This run uses the IHP SG13G2 PDK with a modified .lib file. The gates' delay, capacitance and power values were changed, so the results differ from those of the original IHP SG13G2. The other PDK files (.lef, .gds, wire RC) are unchanged.

File: src/rtl/md_pkg.sv
// Shared encodings and constants for the multiply/divide sequencer.
package md_pkg;

    localparam logic [1:0] MD_MULT  = 2'd0;
    localparam logic [1:0] MD_MULTU = 2'd1;
    localparam logic [1:0] MD_DIV   = 2'd2;
    localparam logic [1:0] MD_DIVU  = 2'd3;

    typedef logic [1:0] md_state_t;
    localparam md_state_t ST_IDLE = 2'd0;
    localparam md_state_t ST_PREP = 2'd1;
    localparam md_state_t ST_ITER = 2'd2;
    localparam md_state_t ST_FIX  = 2'd3;

    localparam int ITER_COUNT = 32;

endpackage

File: src/rtl/md_addsub.sv
// Shared adder/subtractor used by both the multiply add and the divide trial-subtract.
module md_addsub #(
    parameter int W = 33
) (
    input  logic         sub,
    input  logic [W-1:0] a,
    input  logic [W-1:0] b,
    output logic [W-1:0] result
);

    logic [W-1:0] b_eff;

    assign b_eff  = sub ? ~b : b;
    assign result = a + b_eff + {{(W-1){1'b0}}, sub};

endmodule

File: src/rtl/md_sequencer.sv
// Iterative MULT/MULTU/DIV/DIVU unit owning HI/LO; one add/subtract per cycle,
// with operand magnitudes formed on accept and sign correction in a final FIX cycle.
module md_sequencer
    import md_pkg::*;
#(
    parameter int WIDTH = ITER_COUNT
) (
    input  logic             clk,
    input  logic             reset_n,
    input  logic             start,
    input  logic [1:0]       md_op,
    input  logic [WIDTH-1:0] a,
    input  logic [WIDTH-1:0] b,
    input  logic             mt_we,
    input  logic             mt_sel,
    input  logic [WIDTH-1:0] mt_data,
    output logic             busy,
    output logic [WIDTH-1:0] hi,
    output logic [WIDTH-1:0] lo
);

    localparam int              CNT_W    = $clog2(WIDTH);
    localparam logic [CNT_W-1:0] CNT_LAST = CNT_W'(WIDTH - 1);

    md_state_t        state_q, state_d;
    logic [1:0]       op_q, op_d;
    logic [WIDTH-1:0] opa_q, opa_d;
    logic [WIDTH-1:0] opb_q, opb_d;
    logic [WIDTH-1:0] a_orig_q, a_orig_d;
    logic             neg_q_q, neg_q_d;
    logic             neg_r_q, neg_r_d;
    logic [WIDTH-1:0] hi_q, hi_d;
    logic [WIDTH-1:0] lo_q, lo_d;
    logic [CNT_W-1:0] cnt_q, cnt_d;

    logic [WIDTH:0]   as_a, as_b, as_sum;
    logic             as_sub;
    logic             sign_a, sign_b;
    logic             is_div;

    assign is_div = op_q[1];
    assign busy   = (state_q != ST_IDLE);
    assign hi     = hi_q;
    assign lo     = lo_q;

    // Multiply: opa is the multiplicand. Divide: opb is the divisor, trial-subtracted from {hi, lo msb}.
    always_comb begin
        if (is_div) begin
            as_a   = {hi_q, lo_q[WIDTH-1]};
            as_b   = {1'b0, opb_q};
            as_sub = 1'b1;
        end else begin
            as_a   = {1'b0, hi_q};
            as_b   = lo_q[0] ? {1'b0, opa_q} : '0;
            as_sub = 1'b0;
        end
    end

    md_addsub #(.W(WIDTH + 1)) u_addsub (
        .sub    (as_sub),
        .a      (as_a),
        .b      (as_b),
        .result (as_sum)
    );

    assign sign_a = ~md_op[0] & a[WIDTH-1];
    assign sign_b = ~md_op[0] & b[WIDTH-1];

    always_comb begin
        state_d  = state_q;
        op_d     = op_q;
        opa_d    = opa_q;
        opb_d    = opb_q;
        a_orig_d = a_orig_q;
        neg_q_d  = neg_q_q;
        neg_r_d  = neg_r_q;
        hi_d     = hi_q;
        lo_d     = lo_q;
        cnt_d    = cnt_q;

        case (state_q)
            ST_IDLE: begin
                if (start) begin
                    op_d     = md_op;
                    opa_d    = sign_a ? -a : a;
                    opb_d    = sign_b ? -b : b;
                    a_orig_d = a;
                    neg_q_d  = sign_a ^ sign_b;
                    neg_r_d  = sign_a;
                    state_d  = ST_PREP;
                end else if (mt_we) begin
                    if (mt_sel) begin
                        hi_d = mt_data;
                    end else begin
                        lo_d = mt_data;
                    end
                end
            end
            ST_PREP: begin
                hi_d    = '0;
                lo_d    = is_div ? opa_q : opb_q;
                cnt_d   = '0;
                state_d = ST_ITER;
            end
            ST_ITER: begin
                if (is_div) begin
                    hi_d = as_sum[WIDTH] ? as_a[WIDTH-1:0] : as_sum[WIDTH-1:0];
                    lo_d = {lo_q[WIDTH-2:0], ~as_sum[WIDTH]};
                end else begin
                    hi_d = as_sum[WIDTH:1];
                    lo_d = {as_sum[0], lo_q[WIDTH-1:1]};
                end
                cnt_d = cnt_q + CNT_W'(1);
                if (cnt_q == CNT_LAST) begin
                    state_d = ST_FIX;
                end
            end
            ST_FIX: begin
                // Unsigned ops never set the negate flags, so no op check is needed here.
                if (is_div) begin
                    if (opb_q == '0) begin
                        hi_d = a_orig_q;
                        lo_d = '1;
                    end else begin
                        if (neg_q_q) lo_d = -lo_q;
                        if (neg_r_q) hi_d = -hi_q;
                    end
                end else if (neg_q_q) begin
                    {hi_d, lo_d} = -{hi_q, lo_q};
                end
                state_d = ST_IDLE;
            end
            default: state_d = ST_IDLE;
        endcase
    end

    always_ff @(posedge clk or negedge reset_n) begin
        if (!reset_n) begin
            state_q  <= ST_IDLE;
            op_q     <= '0;
            opa_q    <= '0;
            opb_q    <= '0;
            a_orig_q <= '0;
            neg_q_q  <= 1'b0;
            neg_r_q  <= 1'b0;
            hi_q     <= '0;
            lo_q     <= '0;
            cnt_q    <= '0;
        end else begin
            state_q  <= state_d;
            op_q     <= op_d;
            opa_q    <= opa_d;
            opb_q    <= opb_d;
            a_orig_q <= a_orig_d;
            neg_q_q  <= neg_q_d;
            neg_r_q  <= neg_r_d;
            hi_q     <= hi_d;
            lo_q     <= lo_d;
            cnt_q    <= cnt_d;
        end
    end

endmodule
File: config.mk
export PLATFORM = ihp-sg13g2
export DESIGN_NAME = md_sequencer
export DESIGN_NICKNAME = d
export VERILOG_FILES = /design/src/rtl/md_pkg.sv /design/src/rtl/md_addsub.sv /design/src/rtl/md_sequencer.sv
export SDC_FILE = /design/constraint.sdc
export NUM_CORES = 1
export LEC_CHECK = 0
export BUFFER_PORTS_ARGS = -buffer_cell sg13g2_buf_2
export CAP_MARGIN = 10
export CORE_UTILIZATION = 30
export DETAILED_ROUTE_END_ITERATION = 7
export LIB_FILES = /design/modified/sg13g2_stdcell_typ_1p20V_25C.lib
export MAX_ROUTING_LAYER = Metal4
export PLACE_DENSITY = 0.42
export SETUP_SLACK_MARGIN = 0.4
export SKIP_CTS_REPAIR_TIMING = 1
export SYNTH_ARGS = -nofsm -noshare
export SYNTH_HDL_FRONTEND = slang
export SYNTH_HIERARCHICAL = 1
export SYNTH_SLANG_ARGS = --single-unit
File: constraint.sdc
create_clock -name clk -period 4.07 [get_ports clk]
set_input_delay 0.814 -clock clk [delete_from_list [all_inputs] [get_ports clk]]
set_output_delay 0.814 -clock clk [all_outputs]
set_load 0.01 [all_outputs]
File: ihp-sg13g2_excerpts/config.mk
# Excerpt of ihp-sg13g2/config.mk
# A value set with ?= is a default, which the design's own settings replace.
export DONT_USE_CELLS += \
sg13g2_lgcp_1 \
sg13g2_sighold \
sg13g2_slgcp_1 \
sg13g2_dfrbp_2
export MIN_ROUTING_LAYER    ?= Metal2
export MAX_ROUTING_LAYER    ?= Metal5
File: ihp-sg13g2_excerpts/tech.lef
# Excerpt of ihp-sg13g2/lef/sg13g2_tech.lef
LAYER Metal2
  TYPE ROUTING ;
  DIRECTION VERTICAL ;
  PITCH 0.48 ;
  WIDTH 0.20 ;
END Metal2
LAYER Metal3
  TYPE ROUTING ;
  DIRECTION HORIZONTAL ;
  PITCH 0.42 ;
  WIDTH 0.20 ;
END Metal3
LAYER Metal4
  TYPE ROUTING ;
  DIRECTION VERTICAL ;
  PITCH 0.48 ;
  WIDTH 0.20 ;
END Metal4
LAYER Metal5
  TYPE ROUTING ;
  DIRECTION HORIZONTAL ;
  PITCH 0.42 ;
  WIDTH 0.20 ;
END Metal5
# Excerpt of ihp-sg13g2/lef/sg13g2_stdcell.lef
SITE CoreSite
  CLASS CORE ;
  SIZE 0.48 BY 3.78 ;
END CoreSite
File: ihp-sg13g2_excerpts/setRC.tcl
# Excerpt of ihp-sg13g2/setRC.tcl
# kohm/um and pF/um, for estimates until the routed wires are extracted.
set_layer_rc -layer Metal2 -resistance 2.53519E-03 -capacitance 1.69121E-04
set_layer_rc -layer Metal3 -resistance 1.54329E-03 -capacitance 1.82832E-04
set_layer_rc -layer Metal4 -resistance 6.31424E-04 -capacitance 1.66454E-04
set_layer_rc -layer Metal5 -resistance 6.84051E-04 -capacitance 8.57431E-05
set_wire_rc -signal -resistance 2.07259E-03 -capacitance 1.73072E-04
set_wire_rc -clock -resistance 2.48603E-03 -capacitance 1.44812E-04
File: ihp-sg13g2_excerpts/modified/cells.lib
/* modified .lib (not the original values) */
/* An excerpt, not the whole library; the values are the modified ones that the flow read. Cells:
   for some kinds of gate, the type with the most instances after synthesis (run 1). Some cells of
   the worst setup path after layout (run 1) are included. Some of that path's arcs have their delay
   table, with only the index points near the path's slews and loads. Where several tables fit an
   arc's edges, the slowest sets its delay; tables that set no delay on this path are left out.
   Further tables are examples, with their first few index points only. Other cells, attributes and
   tables are omitted. */
/* /design/modified/sg13g2_stdcell_typ_1p20V_25C.lib (modified) */
library (sg13g2_stdcell_typ_1p20V_25C) {
  delay_model : table_lookup;
  capacitive_load_unit (1,pf);
  leakage_power_unit : "1pW";
  time_unit : "1ns";
  voltage_unit : "1V";
  nom_voltage : 1.2;
  power_lut_template (POWER_7x7ds1) {
    variable_1 : input_transition_time;
    variable_2 : total_output_net_capacitance;
  }
  lu_table_template (TIMING_DELAY_7x7ds1) {
    variable_1 : input_net_transition;
    variable_2 : total_output_net_capacitance;
  }
  power_lut_template (passive_POWER_7x1ds1) {
    variable_1 : input_transition_time;
  }
  cell (sg13g2_a21oi_1) {
    area : 9.072;
    cell_leakage_power : 163.702;
    pin (Y) {
      direction : "output";
      function : "!((A1*A2)+B1)";
      internal_power () {
        related_pin : "B1";
        rise_power (POWER_7x7ds1) {
          index_1 ("0.0186, 0.0966");
          index_2 ("0.001, 0.0234");
          values ( \
            "0.00260164, 0.00312072", \
            "0.00253268, 0.00283201" \
          );
        }
      }
    }
    pin (A1) {
      direction : "input";
      capacitance : 0.00298378;
    }
    pin (A2) {
      direction : "input";
      capacitance : 0.003019;
    }
    pin (B1) {
      direction : "input";
      capacitance : 0.00284951;
    }
  }
  cell (sg13g2_a221oi_1) {
    area : 14.5152;
    pin (Y) {
      direction : "output";
      function : "!((A1*A2)+(B1*B2)+C1)";
      timing () {
        related_pin : "C1";
        timing_sense : negative_unate;
        timing_type : combinational;
        when : "(!A1 * !A2 * B1 * !B2)";
        cell_rise (TIMING_DELAY_7x7ds1) {
          index_1 ("0.0186, 0.0966, 0.174");
          index_2 ("0.001, 0.0234");
          values ( \
            "0.049885, 0.186866", \
            "0.0731714, 0.213348", \
            "0.0896194, 0.239643" \
          );
        }
      }
    }
    pin (A1) {
      direction : "input";
      capacitance : 0.00293688;
    }
    pin (A2) {
      direction : "input";
      capacitance : 0.00297245;
    }
    pin (B1) {
      direction : "input";
      capacitance : 0.00289528;
    }
    pin (B2) {
      direction : "input";
      capacitance : 0.00299038;
    }
    pin (C1) {
      direction : "input";
      capacitance : 0.00282734;
    }
  }
  cell (sg13g2_and2_1) {
    area : 9.072;
    cell_leakage_power : 156.875;
    pin (X) {
      direction : "output";
      function : "(A*B)";
    }
    pin (A) {
      direction : "input";
      capacitance : 0.00264426;
    }
    pin (B) {
      direction : "input";
      capacitance : 0.00263756;
    }
  }
  cell (sg13g2_and3_1) {
    area : 12.7008;
    pin (X) {
      direction : "output";
      function : "(A*B*C)";
      timing () {
        related_pin : "B";
        timing_sense : positive_unate;
        timing_type : combinational;
        cell_fall (TIMING_DELAY_7x7ds1) {
          index_1 ("0.0186, 0.0966");
          index_2 ("0.001, 0.0234, 0.039");
          values ( \
            "0.0663143, 0.124533, 0.16014", \
            "0.103523, 0.1628, 0.198438" \
          );
        }
      }
    }
    pin (A) {
      direction : "input";
      capacitance : 0.00263715;
    }
    pin (B) {
      direction : "input";
      capacitance : 0.00261499;
    }
    pin (C) {
      direction : "input";
      capacitance : 0.00262338;
    }
  }
  cell (sg13g2_buf_1) {
    area : 7.2576;
    cell_leakage_power : 84.9441;
    pin (X) {
      direction : "output";
      function : "A";
      timing () {
        related_pin : "A";
        timing_sense : positive_unate;
        timing_type : combinational;
        cell_rise (TIMING_DELAY_7x7ds1) {
          index_1 ("0.0186, 0.0966");
          index_2 ("0.0234, 0.039");
          values ( \
            "0.0818736, 0.112813", \
            "0.105952, 0.136941" \
          );
        }
      }
    }
    pin (A) {
      direction : "input";
      capacitance : 0.00172018;
    }
  }
  cell (sg13g2_dfrbpq_1) {
    area : 48.9888;
    cell_leakage_power : 689.197;
    pin (Q) {
      direction : "output";
      function : "IQ";
      timing () {
        related_pin : "CLK";
        timing_sense : non_unate;
        timing_type : rising_edge;
        cell_fall (TIMING_DELAY_7x7ds1) {
          index_1 ("0.0186, 0.0966, 0.174");
          index_2 ("0.001, 0.0234");
          values ( \
            "0.155828, 0.211209", \
            "0.193813, 0.249322", \
            "0.219349, 0.274828" \
          );
        }
      }
    }
    pin (CLK) {
      direction : "input";
      capacitance : 0.0026035;
      internal_power () {
        rise_power (passive_POWER_7x1ds1) {
          index_1 ("0.0186, 0.0966, 0.174");
          values ( \
            "0.013919, 0.0134322, 0.0134655" \
          );
        }
      }
    }
    pin (D) {
      direction : "input";
      capacitance : 0.00133444;
    }
    pin (RESET_B) {
      direction : "input";
      capacitance : 0.00478146;
    }
    ff (IQ,IQN) {
      clear : "RESET_B'";
      clocked_on : "CLK";
      next_state : "D";
    }
  }
  cell (sg13g2_inv_1) {
    area : 5.4432;
    cell_leakage_power : 89.4645;
    pin (Y) {
      direction : "output";
      function : "!(A)";
      timing () {
        related_pin : "A";
        timing_sense : negative_unate;
        timing_type : combinational;
        cell_rise (TIMING_DELAY_7x7ds1) {
          index_1 ("0.0186, 0.0966");
          index_2 ("0.001, 0.0234");
          values ( \
            "0.0129558, 0.053485", \
            "0.025095, 0.0802488" \
          );
        }
      }
    }
    pin (A) {
      direction : "input";
      capacitance : 0.00235131;
    }
  }
  cell (sg13g2_mux2_1) {
    area : 18.144;
    cell_leakage_power : 179.827;
    pin (X) {
      direction : "output";
      function : "(!S*A0)+(S*A1)";
      timing () {
        related_pin : "S";
        timing_sense : negative_unate;
        timing_type : combinational;
        when : "(A0 * !A1)";
        cell_fall (TIMING_DELAY_7x7ds1) {
          index_1 ("0.0186, 0.0966, 0.174");
          index_2 ("0.001, 0.0234");
          values ( \
            "0.0817781, 0.120764", \
            "0.101475, 0.140418", \
            "0.114027, 0.1529" \
          );
        }
      }
    }
    pin (A0) {
      direction : "input";
      capacitance : 0.00244688;
    }
    pin (A1) {
      direction : "input";
      capacitance : 0.00253846;
    }
    pin (S) {
      direction : "input";
      capacitance : 0.00444427;
    }
  }
  cell (sg13g2_nand2_1) {
    area : 7.2576;
    cell_leakage_power : 108.869;
    pin (Y) {
      direction : "output";
      function : "!(A*B)";
    }
    pin (A) {
      direction : "input";
      capacitance : 0.00245304;
    }
    pin (B) {
      direction : "input";
      capacitance : 0.0025314;
    }
  }
  cell (sg13g2_nand4_1) {
    area : 10.8864;
    pin (Y) {
      direction : "output";
      function : "!(A*B*C*D)";
      timing () {
        related_pin : "A";
        timing_sense : negative_unate;
        timing_type : combinational;
        cell_fall (TIMING_DELAY_7x7ds1) {
          index_1 ("0.0186, 0.0966");
          index_2 ("0.001, 0.0234");
          values ( \
            "0.0342853, 0.141726", \
            "0.0499703, 0.161701" \
          );
        }
      }
    }
    pin (A) {
      direction : "input";
      capacitance : 0.00244038;
    }
    pin (B) {
      direction : "input";
      capacitance : 0.00255879;
    }
    pin (C) {
      direction : "input";
      capacitance : 0.00257471;
    }
    pin (D) {
      direction : "input";
      capacitance : 0.00254944;
    }
  }
  cell (sg13g2_nor2_1) {
    area : 7.2576;
    cell_leakage_power : 115.264;
    pin (Y) {
      direction : "output";
      function : "!(A+B)";
      timing () {
        related_pin : "B";
        timing_sense : negative_unate;
        timing_type : combinational;
        cell_fall (TIMING_DELAY_7x7ds1) {
          index_1 ("0.0186, 0.0966");
          index_2 ("0.001, 0.0234, 0.039");
          values ( \
            "0.0208418, 0.0700536, 0.1028", \
            "0.0410367, 0.113792, 0.149331" \
          );
        }
      }
    }
    pin (A) {
      direction : "input";
      capacitance : 0.00218929;
    }
    pin (B) {
      direction : "input";
      capacitance : 0.00210172;
    }
  }
  cell (sg13g2_o21ai_1) {
    area : 9.072;
    cell_leakage_power : 100.046;
    pin (Y) {
      direction : "output";
      function : "!((A1+A2)*B1)";
      timing () {
        related_pin : "A2";
        timing_sense : negative_unate;
        timing_type : combinational;
        cell_fall (TIMING_DELAY_7x7ds1) {
          index_1 ("0.0966, 0.174, 0.3294");
          index_2 ("0.001, 0.0234");
          values ( \
            "0.0550577, 0.148492", \
            "0.0662387, 0.173934", \
            "0.0794656, 0.214904" \
          );
        }
      }
      internal_power () {
        related_pin : "B1";
        rise_power (POWER_7x7ds1) {
          index_1 ("0.0186, 0.0966");
          index_2 ("0.001, 0.0234");
          values ( \
            "0.00231303, 0.00301445", \
            "0.00210356, 0.00269209" \
          );
        }
      }
    }
    pin (A1) {
      direction : "input";
      capacitance : 0.00286582;
    }
    pin (A2) {
      direction : "input";
      capacitance : 0.00283951;
    }
    pin (B1) {
      direction : "input";
      capacitance : 0.00272819;
    }
  }
  cell (sg13g2_or2_1) {
    area : 9.072;
    cell_leakage_power : 170.045;
    pin (X) {
      direction : "output";
      function : "(A+B)";
      timing () {
        related_pin : "A";
        timing_sense : positive_unate;
        timing_type : combinational;
        cell_rise (TIMING_DELAY_7x7ds1) {
          index_1 ("0.0186, 0.0966");
          index_2 ("0.001, 0.0234, 0.039");
          values ( \
            "0.0535484, 0.116224, 0.157485", \
            "0.0888539, 0.152027, 0.193338" \
          );
        }
      }
    }
    pin (A) {
      direction : "input";
      capacitance : 0.00185156;
    }
    pin (B) {
      direction : "input";
      capacitance : 0.00172284;
    }
  }
  cell (sg13g2_tielo) {
    area : 7.2576;
    cell_leakage_power : 86.772;
    pin (L_LO) {
      direction : "output";
      function : "0";
    }
  }
  cell (sg13g2_xnor2_1) {
    area : 14.5152;
    cell_leakage_power : 262.935;
    pin (Y) {
      direction : "output";
      function : "!(A^B)";
      timing () {
        related_pin : "A";
        timing_sense : non_unate;
        timing_type : combinational;
        cell_rise (TIMING_DELAY_7x7ds1) {
          index_1 ("0.0186, 0.0966");
          index_2 ("0.001, 0.0234, 0.039, 0.0648");
          values ( \
            "0.0299179, 0.102528, 0.151991, 0.233812", \
            "0.0450658, 0.120221, 0.169883, 0.251755" \
          );
        }
      }
    }
    pin (A) {
      direction : "input";
      capacitance : 0.00404769;
    }
    pin (B) {
      direction : "input";
      capacitance : 0.00366358;
    }
  }
}
(results with the modified .lib)
## Word-level counts from Yosys, hierarchy flattened

Cells that the tools add are included.

| operators by class | value |
|---|---|
| add/sub/neg operators | 8 |
| eq/ne operators | 13 |
| muxes and demuxes | 31 |
| bitwise operators | 6 |
| reductions and logical operators | 8 |

Operators with widths:

| cell | count |
|---|---|
| 32-bit two-way mux | 22 |
| 32-bit case mux with 4 select lines | 2 |
| 32-bit negation | 4 |
| 33-bit two-way mux | 2 |
| 64-bit negation | 1 |
| 33-bit by 1-bit adder with 33-bit output | 1 |
| 33-bit adder | 1 |
| 32-bit NOT with 33-bit output | 1 |
| 32-bit zero test | 1 |
| 2-bit != test, second input constant | 6 |
| 5-bit case mux with 2 select lines | 1 |
| 5-bit AND reduction | 2 |
| 2-bit case mux with 4 select lines | 1 |
| 3-bit != test, second input constant | 2 |
| 5-bit by 1-bit adder with 5-bit output, second input constant | 1 |
| 5-bit == test, second input constant | 1 |
| 2-bit == test, second input constant | 2 |
| 2-bit two-way mux | 2 |
| 4-bit != test, second input constant | 1 |
| 2-bit AND reduction | 2 |
| 2-bit nonzero test | 2 |
| 1-bit AND | 2 |
| 2-bit by 1-bit == test with 1-bit output, second input constant | 1 |
| 2-bit zero test | 1 |
| other kinds (3) | 4 |

| storage, ports and cells | value |
|---|---|
| register bits after elaboration | 171 |
| bits of input ports | 103 |
| output and inout port bits | 65 |
| word-level logic and storage cells | 76 |

## Logic depth before layout (Yosys ltp)

Gate-level depths: netlist (run 1).

| depth | value |
|---|---|
| depth in word-level cells | 9 |
| depth in mapped cells | 33 |
| mapped depth without buffers | 23 |

## By module

The synthesis (run 1) kept the hierarchy.

Modules (own cells, without submodules):

| module | instances | cells each | area each (um^2) |
|---|---|---|---|
| md_sequencer | 1 | 1962 | 25476.3 |
| md_addsub | 1 | 678 | 7029.9 |

## Worst setup path before layout (run 1)

No wires, ideal clock.

| path | value |
|---|---|
| kind | reg-to-reg |
| start | register op_q[1] |
| end | register hi_q[12] (netlist: hi[12]) |
| library setup time | 130 ps |
| data arrival time | 2723 ps |
| data required time | 3940 ps |
| path slack | 1217 ps |
| cell stages (with the launch flop) | 32 |
| buffers on the path | 11 |
| clock period less this slack | 2853 ps |
| cell sequence | dfrbpq_1 buf_1 buf_2 buf_2 buf_1 buf_2 buf_2 buf_1 mux2_1 buf_16 xnor2_1 nand3_1 a221oi_1 nor4_2 a221oi_1 o21ai_1 a21oi_2 nor3_1 nor4_2 a21oi_2 or2_1 nand4_1 xnor2_1 buf_1 buf_1 buf_1 nor2b_1 a21oi_1 a21oi_1 a21o_1 a221oi_1 a221oi_1 |

| between the ends | value |
|---|---|
| elaborated cells on any way between the ends | 14 |

RTL lines:

| element | line | text |
|---|---|---|
| start: declaration | md_sequencer.sv:26 | `logic [1:0] op_q, op_d;` |
| start signal: assignment | md_sequencer.sv:151 | `op_q <= op_d;` |
| 33-bit two-way mux | md_sequencer.sv:48 | `if (is_div) begin` |
| net as_a[6] | md_sequencer.sv:36 | `logic [WIDTH:0] as_a, as_b, as_sum;` |
| 33-bit adder | md_addsub.sv:14 | `assign result = a + b_eff + {{(W-1){1'b0}}, sub};` |
| 33-bit by 1-bit adder with 33-bit output | md_addsub.sv:14 |  |
| net as_sum[32] | md_sequencer.sv:36 |  |
| 32-bit two-way mux | md_sequencer.sv:107 | `hi_d = as_sum[WIDTH] ? as_a[WIDTH-1:0] : as_sum[WIDTH-1:0];` |
| 32-bit two-way mux | md_sequencer.sv:106 | `if (is_div) begin` |
| 32-bit case mux with 4 select lines | md_sequencer.sv:81 | `case (state_q)` |
| end signal: assignment | md_sequencer.sv:157 | `hi_q <= hi_d;` |
| end: declaration | md_sequencer.sv:32 | `logic [WIDTH-1:0] hi_q, hi_d;` |

The timed path passes the listed nets, and every way through them passes these cells.
A chain may end at the register's enable or synchronous reset.

## Final worst setup path (run 1)

| path | value |
|---|---|
| start | register op_q[1] |
| end | register hi_q[3] (netlist: hi[3]) |

The elaborated chain is that of the path after synthesis.

## The excerpt's cells in the synthesized netlist (run 1)

Cells by type:

| library cell | count | area (um^2) |
|---|---|---|
| buf_1 | 297 | 2155.5 |
| a21oi_1 | 279 | 2531.1 |
| o21ai_1 | 262 | 2376.9 |
| nand2_1 | 225 | 1633.0 |
| nor2_1 | 191 | 1386.2 |
| dfrbpq_1 | 169 | 8279.1 |
| inv_1 | 117 | 636.9 |
| xnor2_1 | 114 | 1654.7 |
| mux2_1 | 110 | 1995.8 |
| and2_1 | 51 | 462.7 |
| or2_1 | 34 | 308.4 |
| a221oi_1 | 33 | 479.0 |
| nand4_1 | 23 | 250.4 |
| and3_1 | 11 | 139.7 |
| tielo | 1 | 7.3 |
| types not in the excerpt (25) | 723 | 8209.5 |
| all cells | 2640 | 32506.1 |

## Worst setup path after layout (run 1), arc by arc

Extracted parasitics: loads include the wires, and delays are computed at the effective capacitance, not at the whole load.

| start of the path | value |
|---|---|
| kind | reg-to-reg |
| launch clock arrival | 0.1829 ns |

Arcs:

| library cell | pins | edge in and out | wire delay to the input (ns) | input transition (ns) | fanout | output load (pF) | arc delay (ns) | output arrival (ns) |
|---|---|---|---|---|---|---|---|---|
| dfrbpq_1 | CLK -> Q | rise -> fall | 0.0000 | 0.0162 | 2 | 0.0081 | 0.1721 | 0.3550 |
| buf_1 | A -> X | fall -> fall | 0.0001 | 0.0340 | 8 | 0.0315 | 0.0940 | 0.4491 |
| buf_1 | A -> X | fall -> fall | 0.0004 | 0.0732 | 7 | 0.0304 | 0.1046 | 0.5541 |
| buf_1 | A -> X | fall -> fall | 0.0003 | 0.0710 | 6 | 0.0295 | 0.1024 | 0.6568 |
| buf_1 | A -> X | fall -> fall | 0.0005 | 0.0692 | 8 | 0.0466 | 0.1284 | 0.7857 |
| o21ai_1 | A1 -> Y | fall -> rise | 0.0010 | 0.1057 | 7 | 0.0256 | 0.2414 | 1.0281 |
| nor2b_2 | B_N -> Y | rise -> rise | 0.0004 | 0.2442 | 3 | 0.0132 | 0.1852 | 1.2138 |
| nor2b_2 | A -> Y | rise -> fall | 0.0000 | 0.0734 | 5 | 0.0189 | 0.0597 | 1.2735 |
| and3_1 | B -> X | fall -> fall | 0.0001 | 0.0438 | 1 | 0.0041 | 0.0865 | 1.3601 |
| o21ai_1 | A1 -> Y | fall -> rise | 0.0000 | 0.0255 | 2 | 0.0139 | 0.1407 | 1.5008 |
| o21ai_1 | A1 -> Y | rise -> fall | 0.0002 | 0.1468 | 2 | 0.0086 | 0.1073 | 1.6082 |
| o21ai_1 | A1 -> Y | fall -> rise | 0.0001 | 0.0697 | 2 | 0.0219 | 0.2057 | 1.8140 |
| (+6 left out) | n/a | n/a | n/a | n/a | n/a | n/a | n/a | n/a |
| nand4_1 | A -> Y | rise -> fall | 0.0001 | 0.0283 | 1 | 0.0045 | 0.0533 | 2.4417 |
| xnor2_1 | A -> Y | fall -> rise | 0.0000 | 0.0541 | 8 | 0.0342 | 0.1444 | 2.5861 |
| buf_2 | A -> X | rise -> rise | 0.0011 | 0.1658 | 7 | 0.0315 | 0.1157 | 2.7028 |
| buf_1 | A -> X | rise -> rise | 0.0008 | 0.0543 | 7 | 0.0278 | 0.1012 | 2.8048 |
| buf_1 | A -> X | rise -> rise | 0.0006 | 0.0846 | 7 | 0.0334 | 0.1217 | 2.9272 |
| mux2_1 | S -> X | rise -> fall | 0.0006 | 0.1006 | 1 | 0.0032 | 0.1060 | 3.0337 |
| nor2_1 | B -> Y | fall -> rise | 0.0000 | 0.0234 | 1 | 0.0037 | 0.0503 | 3.0840 |
| nor3_1 | C -> Y | rise -> fall | 0.0000 | 0.0518 | 1 | 0.0044 | 0.0406 | 3.1246 |
| a21oi_1 | B1 -> Y | fall -> rise | 0.0000 | 0.0531 | 1 | 0.0025 | 0.0536 | 3.1782 |
| nor2_1 | B -> Y | rise -> fall | 0.0000 | 0.0433 | 1 | 0.0044 | 0.0358 | 3.2140 |
| a221oi_1 | C1 -> Y | fall -> rise | 0.0000 | 0.0469 | 1 | 0.0042 | 0.0779 | 3.2920 |
| o21ai_1 | A2 -> Y | rise -> fall | 0.0000 | 0.0994 | 1 | 0.0024 | 0.0615 | 3.3535 |

| end of the path | value |
|---|---|
| data arrival time | 3.3536 ns |
| data required time | 4.1283 ns |
| path slack | 0.7748 ns |

(results with the modified .lib)
==> results of run 1 <==
## state kept, by name, indices dropped and copies added, names as in the netlist
name      count
a_orig_q     31
cnt_q         5
hi           32
lo           32
neg_q_q       1
neg_r_q       1
op_q          1
opa_q        32
opb_q        32
state_q       2
## synth_stat cells, types with 5 or more instances
cell type | count | area (um2)
sg13g2_a22oi_1 | 113 | 1230
sg13g2_nand3b_1 | 22 | 279
sg13g2_mux2_1 | 110 | 2000
sg13g2_a21o_1 | 55 | 699
sg13g2_nor2_1 | 191 | 1390
sg13g2_or3_1 | 11 | 140
sg13g2_xor2_1 | 57 | 827
sg13g2_or4_1 | 14 | 203
sg13g2_nor4_2 | 10 | 218
sg13g2_nand4_1 | 23 | 250
sg13g2_nor3_1 | 76 | 689
sg13g2_and4_1 | 8 | 116
sg13g2_nand2_1 | 225 | 1630
sg13g2_dfrbpq_1 | 169 | 8280
sg13g2_o21ai_1 | 262 | 2380
sg13g2_buf_4 | 21 | 305
sg13g2_buf_2 | 53 | 481
sg13g2_inv_1 | 117 | 637
sg13g2_and3_1 | 11 | 140
sg13g2_nand2b_1 | 44 | 399
sg13g2_a21oi_1 | 279 | 2530
sg13g2_and2_1 | 51 | 463
sg13g2_nor2b_1 | 71 | 644
sg13g2_buf_1 | 297 | 2160
sg13g2_nand3_1 | 95 | 862
sg13g2_or2_1 | 34 | 308
sg13g2_a221oi_1 | 33 | 479
sg13g2_xnor2_1 | 114 | 1650
sg13g2_nor4_1 | 37 | 403
sg13g2_a21oi_2 | 5 | 72.6
sg13g2_buf_8 | 17 | 401
## logic make-up after synthesis
logic type / after synthesis / synth area share
muxes: 111 / 0.0626
and+or+nand+nor: 935 / 0.255
xor gates and xnor gates: 171 / 0.0764
other: 1 / 0.000223
buffers and inverters: 506 / 0.124
DFF: 169 / 0.255
AOI/OAI and AO/OA: 747 / 0.227
## worst register-to-register path, delay by kind of cell (launching register included)
family | cells | stage delay (ps)
AO/OA/AOI/OAI | 9 | 1090
XOR/XNOR | 1 | 140
flip-flops | 1 | 170
buffers and inverters | 8 | 830
multiplexers | 1 | 110
AND/OR/NAND/NOR | 10 | 830
## worst paths after layout
| kind | endpoint | slack (ps) | cells after the start |
|---|---|---|---|
| setup / recovery | hi[3]$_DFFE_PN0P_ | 770 | 29 |
| hold / removal | a_orig_q[6]$_DFFE_PN0P_ | 260 | 1 |
| setup reg to reg | hi[3]$_DFFE_PN0P_ | 770 | 29 |
| hold reg to reg | a_orig_q[6]$_DFFE_PN0P_ | 260 | 1 |
| max in group asynchronous | hi[3]$_DFFE_PN0P_ | 2320 | 6 |
| min in group asynchronous | lo[3]$_DFFE_PN0P_ | 850 | 1 |
## metrics by stage
stage	cells	hold slack [ps]	worst slack [ps]	util
after floorplan	2640	238	1220	-
after global placement	2685	258	824	0.305
after detailed placement	2685	259	730	0.305
after CTS	2743	263	699	0.327
after global routing	2747	270	469	0.327
final	2747	265	775	0.327
## area by class of cell
type                    instances  area [um2]
fillers                      7311       71900
multi-input cells            1964       20200
flip-flops and latches        169        8280
repair buffers                438        3490
clock buffers                  58        2350
inverters                     117         637
tie cells                       1        7.26
## per-layer routing
metal	vias to the layer above	routed length, um	global-route usage	share of wire
Metal5	-	0	-	0
Metal4	0	4800	0.00533	0.046
Metal3	551	51200	0.176	0.49
Metal2	8966	48400	0.224	0.46
Metal1	9308	-	-	-
==> metrics.csv, run 1 <==
metric,value,unit
"Remaining Overflow, GRT",0,
clk sink count,169,
number of buffers created by CTS,49,
y dimension of the die,364,um
Fmax,303,MHz
first-iteration detailed-routing DRC count,1295,
CTS clock-pin slew for the worst setup and hold paths,20,ps
sequential cell area fraction in the yosys report,0.255,
max-fanout violation count,1,
count of synthesis-stage warnings from yosys,4,
Longest Clk Path Bufs,3,
crit end category,flop,
fraction of final layout cells sized beyond drive strength 1,0.0925,
placed cell areas,32600,um2
global-route wire length before repair,150000,um
antenna violations before repair,0,
most common library cell in the layout ignoring fill and taps,sg13g2_a21oi_1,
Critical-path top delay cell,sg13g2_o21ai_1,
area added between synthesis and finish,7.54,%
aggregate global-route resource usage,0.138,
final-report hold violation count,0,
HPWL Detailed,87200,um
final worst path period share,0.810,
relative slew slack,0.781,
status,"complete, but fails checks",
per-instance average area after synthesis,12.3,um2
die width,364,um
via count of the first global-routing pass,19000,
number of buffers and inverters on the critical path,8,
Slew @ Worst Pin,550,ps
count of port buffers added during placement,167,
pin count of the biggest net entering global routing,17,
DRT antenna net count,0,
detailed-router iteration count before antenna repair,5,
syn_nets,2743,
TritonCTS clock tree,built,
most frequent cells in the layout,"279 x sg13g2_a21oi_1, 269 x sg13g2_buf_1, 262 x sg13g2_o21ai_1",
Final Skew,9.50,ps
mapped cell area,32500,um2
starting utilization of the core area,0.304,
number of top-level pins,168,
area of the placeable core,107000,um2
buffer type at the clock tree root,sg13g2_buf_16,
sum of negative setup slack,0,ps
site row count,86,
violations in the final reports,fanout limit,
final cell area excluding filler cells,35000,um2
maximum net fanout on the critical path,8,
total die area,133000,um2
Reg-to-Reg Start,op_q[1]$_DFFE_PN0P_,
average via count per standard cell,6.85,
class of the most critical hold timing path,reg2reg,
latest clock arrival within the worst-skew pair,190,ps
total number of tap cells,0,
WL per Instance,38.0,um
type of origin of the critical path,flop,
Final Slew Violations,0,
fin nets,2843,
number of antenna diodes,0,
number of levels the H-tree was split into,5,
dominant register cell in the synthesized netlist,sg13g2_dfrbpq_1,
setup repair after global routing missed its margin,no,
hold wc startpoint,a_orig_q[6]$_DFFE_PN0P_,
residual DRC count,0,
total via count after detailed routing,18800,
Critical Path AT,3350,ps
required time reported for the critical path endpoint,4130,ps
number of library cell types mapped by synthesis,40,
post-synthesis register bit count,169,
total wirelength of the detailed-routed design,104000,um
Maximum Capacitance Violations,0,
most frequent cell on the critical path,sg13g2_buf_1,
weighted congestion at the end of routability-driven global placement,0.631,
Worst Setup Path Type,reg2reg,
final setup fails,0,
final period demand of the worst path,3300,ps
synthesized netlist cell count,2640,
Critical Path Source,op_q[1]$_DFFE_PN0P_,
family of cells with the greatest summed delay on the critical path,compound AO/OA/AOI/OAI gates,
Critical Path Max Stage Delay,240,ps
Power of run 1 is left out: the tool's default activity adds up to more than one toggle a clock period on the data nets, which glitch-free logic cannot reach.
==> inputs of run 2 (changes only) <==
Clock period 4.07 ns to 3.2 ns, I/O delays scaled along.
(results with the modified .lib)
==> metrics.csv, run 2 (same netlist as run 1, synthesis figures left out) <==
metric,value,unit
Critical-path top delay cell,sg13g2_dfrbpq_2,
TritonCTS clock tree,built,
Final Skew,7.11,ps
r2r setup slk,430,ps
detailed-router iteration count before antenna repair,5,
count of port buffers added during placement,167,
WL per Instance,37.3,um
number of buffers created by CTS,49,
total die area,133000,um2
average via count per standard cell,6.75,
clk sink count,169,
sequential standard cell area,8280,um2
Critical Path Max Stage Delay,230,ps
antenna violations before repair,0,
pin count of the biggest net entering global routing,17,
crit end category,flop,
total wirelength of the detailed-routed design,105000,um
buffer type at the clock tree root,sg13g2_buf_16,
relative slew slack,0.774,
first-iteration detailed-routing DRC count,1227,
"Remaining Overflow, GRT",0,
most frequent cell on the critical path,sg13g2_buf_2,
HPWL Detailed,87400,um
placed cell areas,32700,um2
number of top-level pins,168,
die width,364,um
most common library cell in the layout ignoring fill and taps,sg13g2_buf_1,
Maximum Capacitance Violations,0,
latest clock arrival within the worst-skew pair,190,ps
fin nets,2916,
area of the placeable core,107000,um2
maximum net fanout on the critical path,8,
class of the most critical hold timing path,reg2reg,
Reg-to-Reg Start,op_q[1]$_DFFE_PN0P_,
y dimension of the die,364,um
setup repair after global routing missed its margin,yes,
site row count,86,
status,"complete, but fails checks",
Final Slew Violations,0,
hold path endpoint,neg_r_q$_DFFE_PN0P_,
required time reported for the critical path endpoint,3250,ps
global-route wire length before repair,149000,um
area of combinational cells with multiple inputs,20500,um2
filler instances,7287,
type of origin of the critical path,flop,
Reg2Reg Depth,29,
final worst path period share,0.865,
final cell area excluding filler cells,36000,um2
terminus of the critical flop-to-flop path,hi[27]$_DFFE_PN0P_,
total number of tap cells,0,
number of instances on the worst hold path,2,
DRT antenna net count,0,
starting utilization of the core area,0.304,
Worst Setup Path Type,reg2reg,
weighted congestion at the end of routability-driven global placement,0.637,
final setup fails,0,
fraction of final layout cells sized beyond drive strength 1,0.123,
area added between synthesis and finish,10.7,%
Critical Path AT,2820,ps
violations in the final reports,fanout limit,
max-fanout violation count,1,
Slew @ Worst Pin,566,ps
Fmax,361,MHz
Longest Clk Path Bufs,3,
Util after Layout,0.337,
total via count after detailed routing,19000,
hold wc startpoint,neg_r_q$_DFFE_PN0P_,
residual DRC count,0,
number of levels the H-tree was split into,5,
aggregate global-route resource usage,0.138,
most frequent cells in the layout,"301 x sg13g2_buf_1, 262 x sg13g2_o21ai_1, 261 x sg13g2_a21oi_1",
final-report hold violation count,0,
sum of negative setup slack,0,ps
CTS clock-pin slew for the worst setup and hold paths,20,ps
final period demand of the worst path,2770,ps
number of antenna diodes,0,
via count of the first global-routing pass,19000,
## run 2: metal layers
metal,global-route usage,vias to the layer above,wire length [um]
Metal2,0.221,8999,49000
Metal4,0.00428,0,4600
Metal5,-,-,0
Metal1,-,9455,-
Metal3,0.179,582,51600
## run 2: worst max-delay path by stage
stage	from	end	slack [ps]	depth (start not counted)
2_1_floorplan	op_q[1]$_DFFE_PN0P_	hi[28]$_DFFE_PN0P_	420	31
3_3_place_gp	lo[0]$_DFFE_PN0P_	hi[9]$_DFFE_PN0P_	40	28
3_5_place_dp	lo[0]$_DFFE_PN0P_	hi[10]$_DFFE_PN0P_	40	27
4_1_cts	lo[0]$_DFFE_PN0P_	hi[15]$_DFFE_PN0P_	30	28
5_1_grt	lo[0]$_DFFE_PN0P_	hi[27]$_DFFE_PN0P_	290	30
6_report	op_q[1]$_DFFE_PN0P_	hi[27]$_DFFE_PN0P_	430	29
## run 2: through the flow
stage / hold WS [ps] / setup WS, ps / std cells
after CTS: 258 / 33.3 / 2756
after global placement: 251 / 41.5 / 2698
after global routing: 273 / 287 / 2820
after floorplan: 238 / 420 / 2640
final: 260 / 432 / 2820
after detailed placement: 254 / 44.0 / 2698
## run 2: cell type report
class	instances	share of cell area
Multi-Input combinational cell	1964	0.569
Sequential cell	169	0.230
Timing Repair Buffer	511	0.117
Clock buffer	58	0.0654
Inverter	117	0.0182
Tie cell	1	0.000202
## run 2: critical path, delay by kind of cell (launching register included)
family | cells | cell delay, ps
AOI/OAI and AO/OA | 10 | 920
and+or+nand+nor | 8 | 600
buffers and inverters | 8 | 570
DFF | 1 | 230
xor gates and xnor gates | 2 | 180
muxes | 1 | 130
Power of run 2 is left out for the same reason.
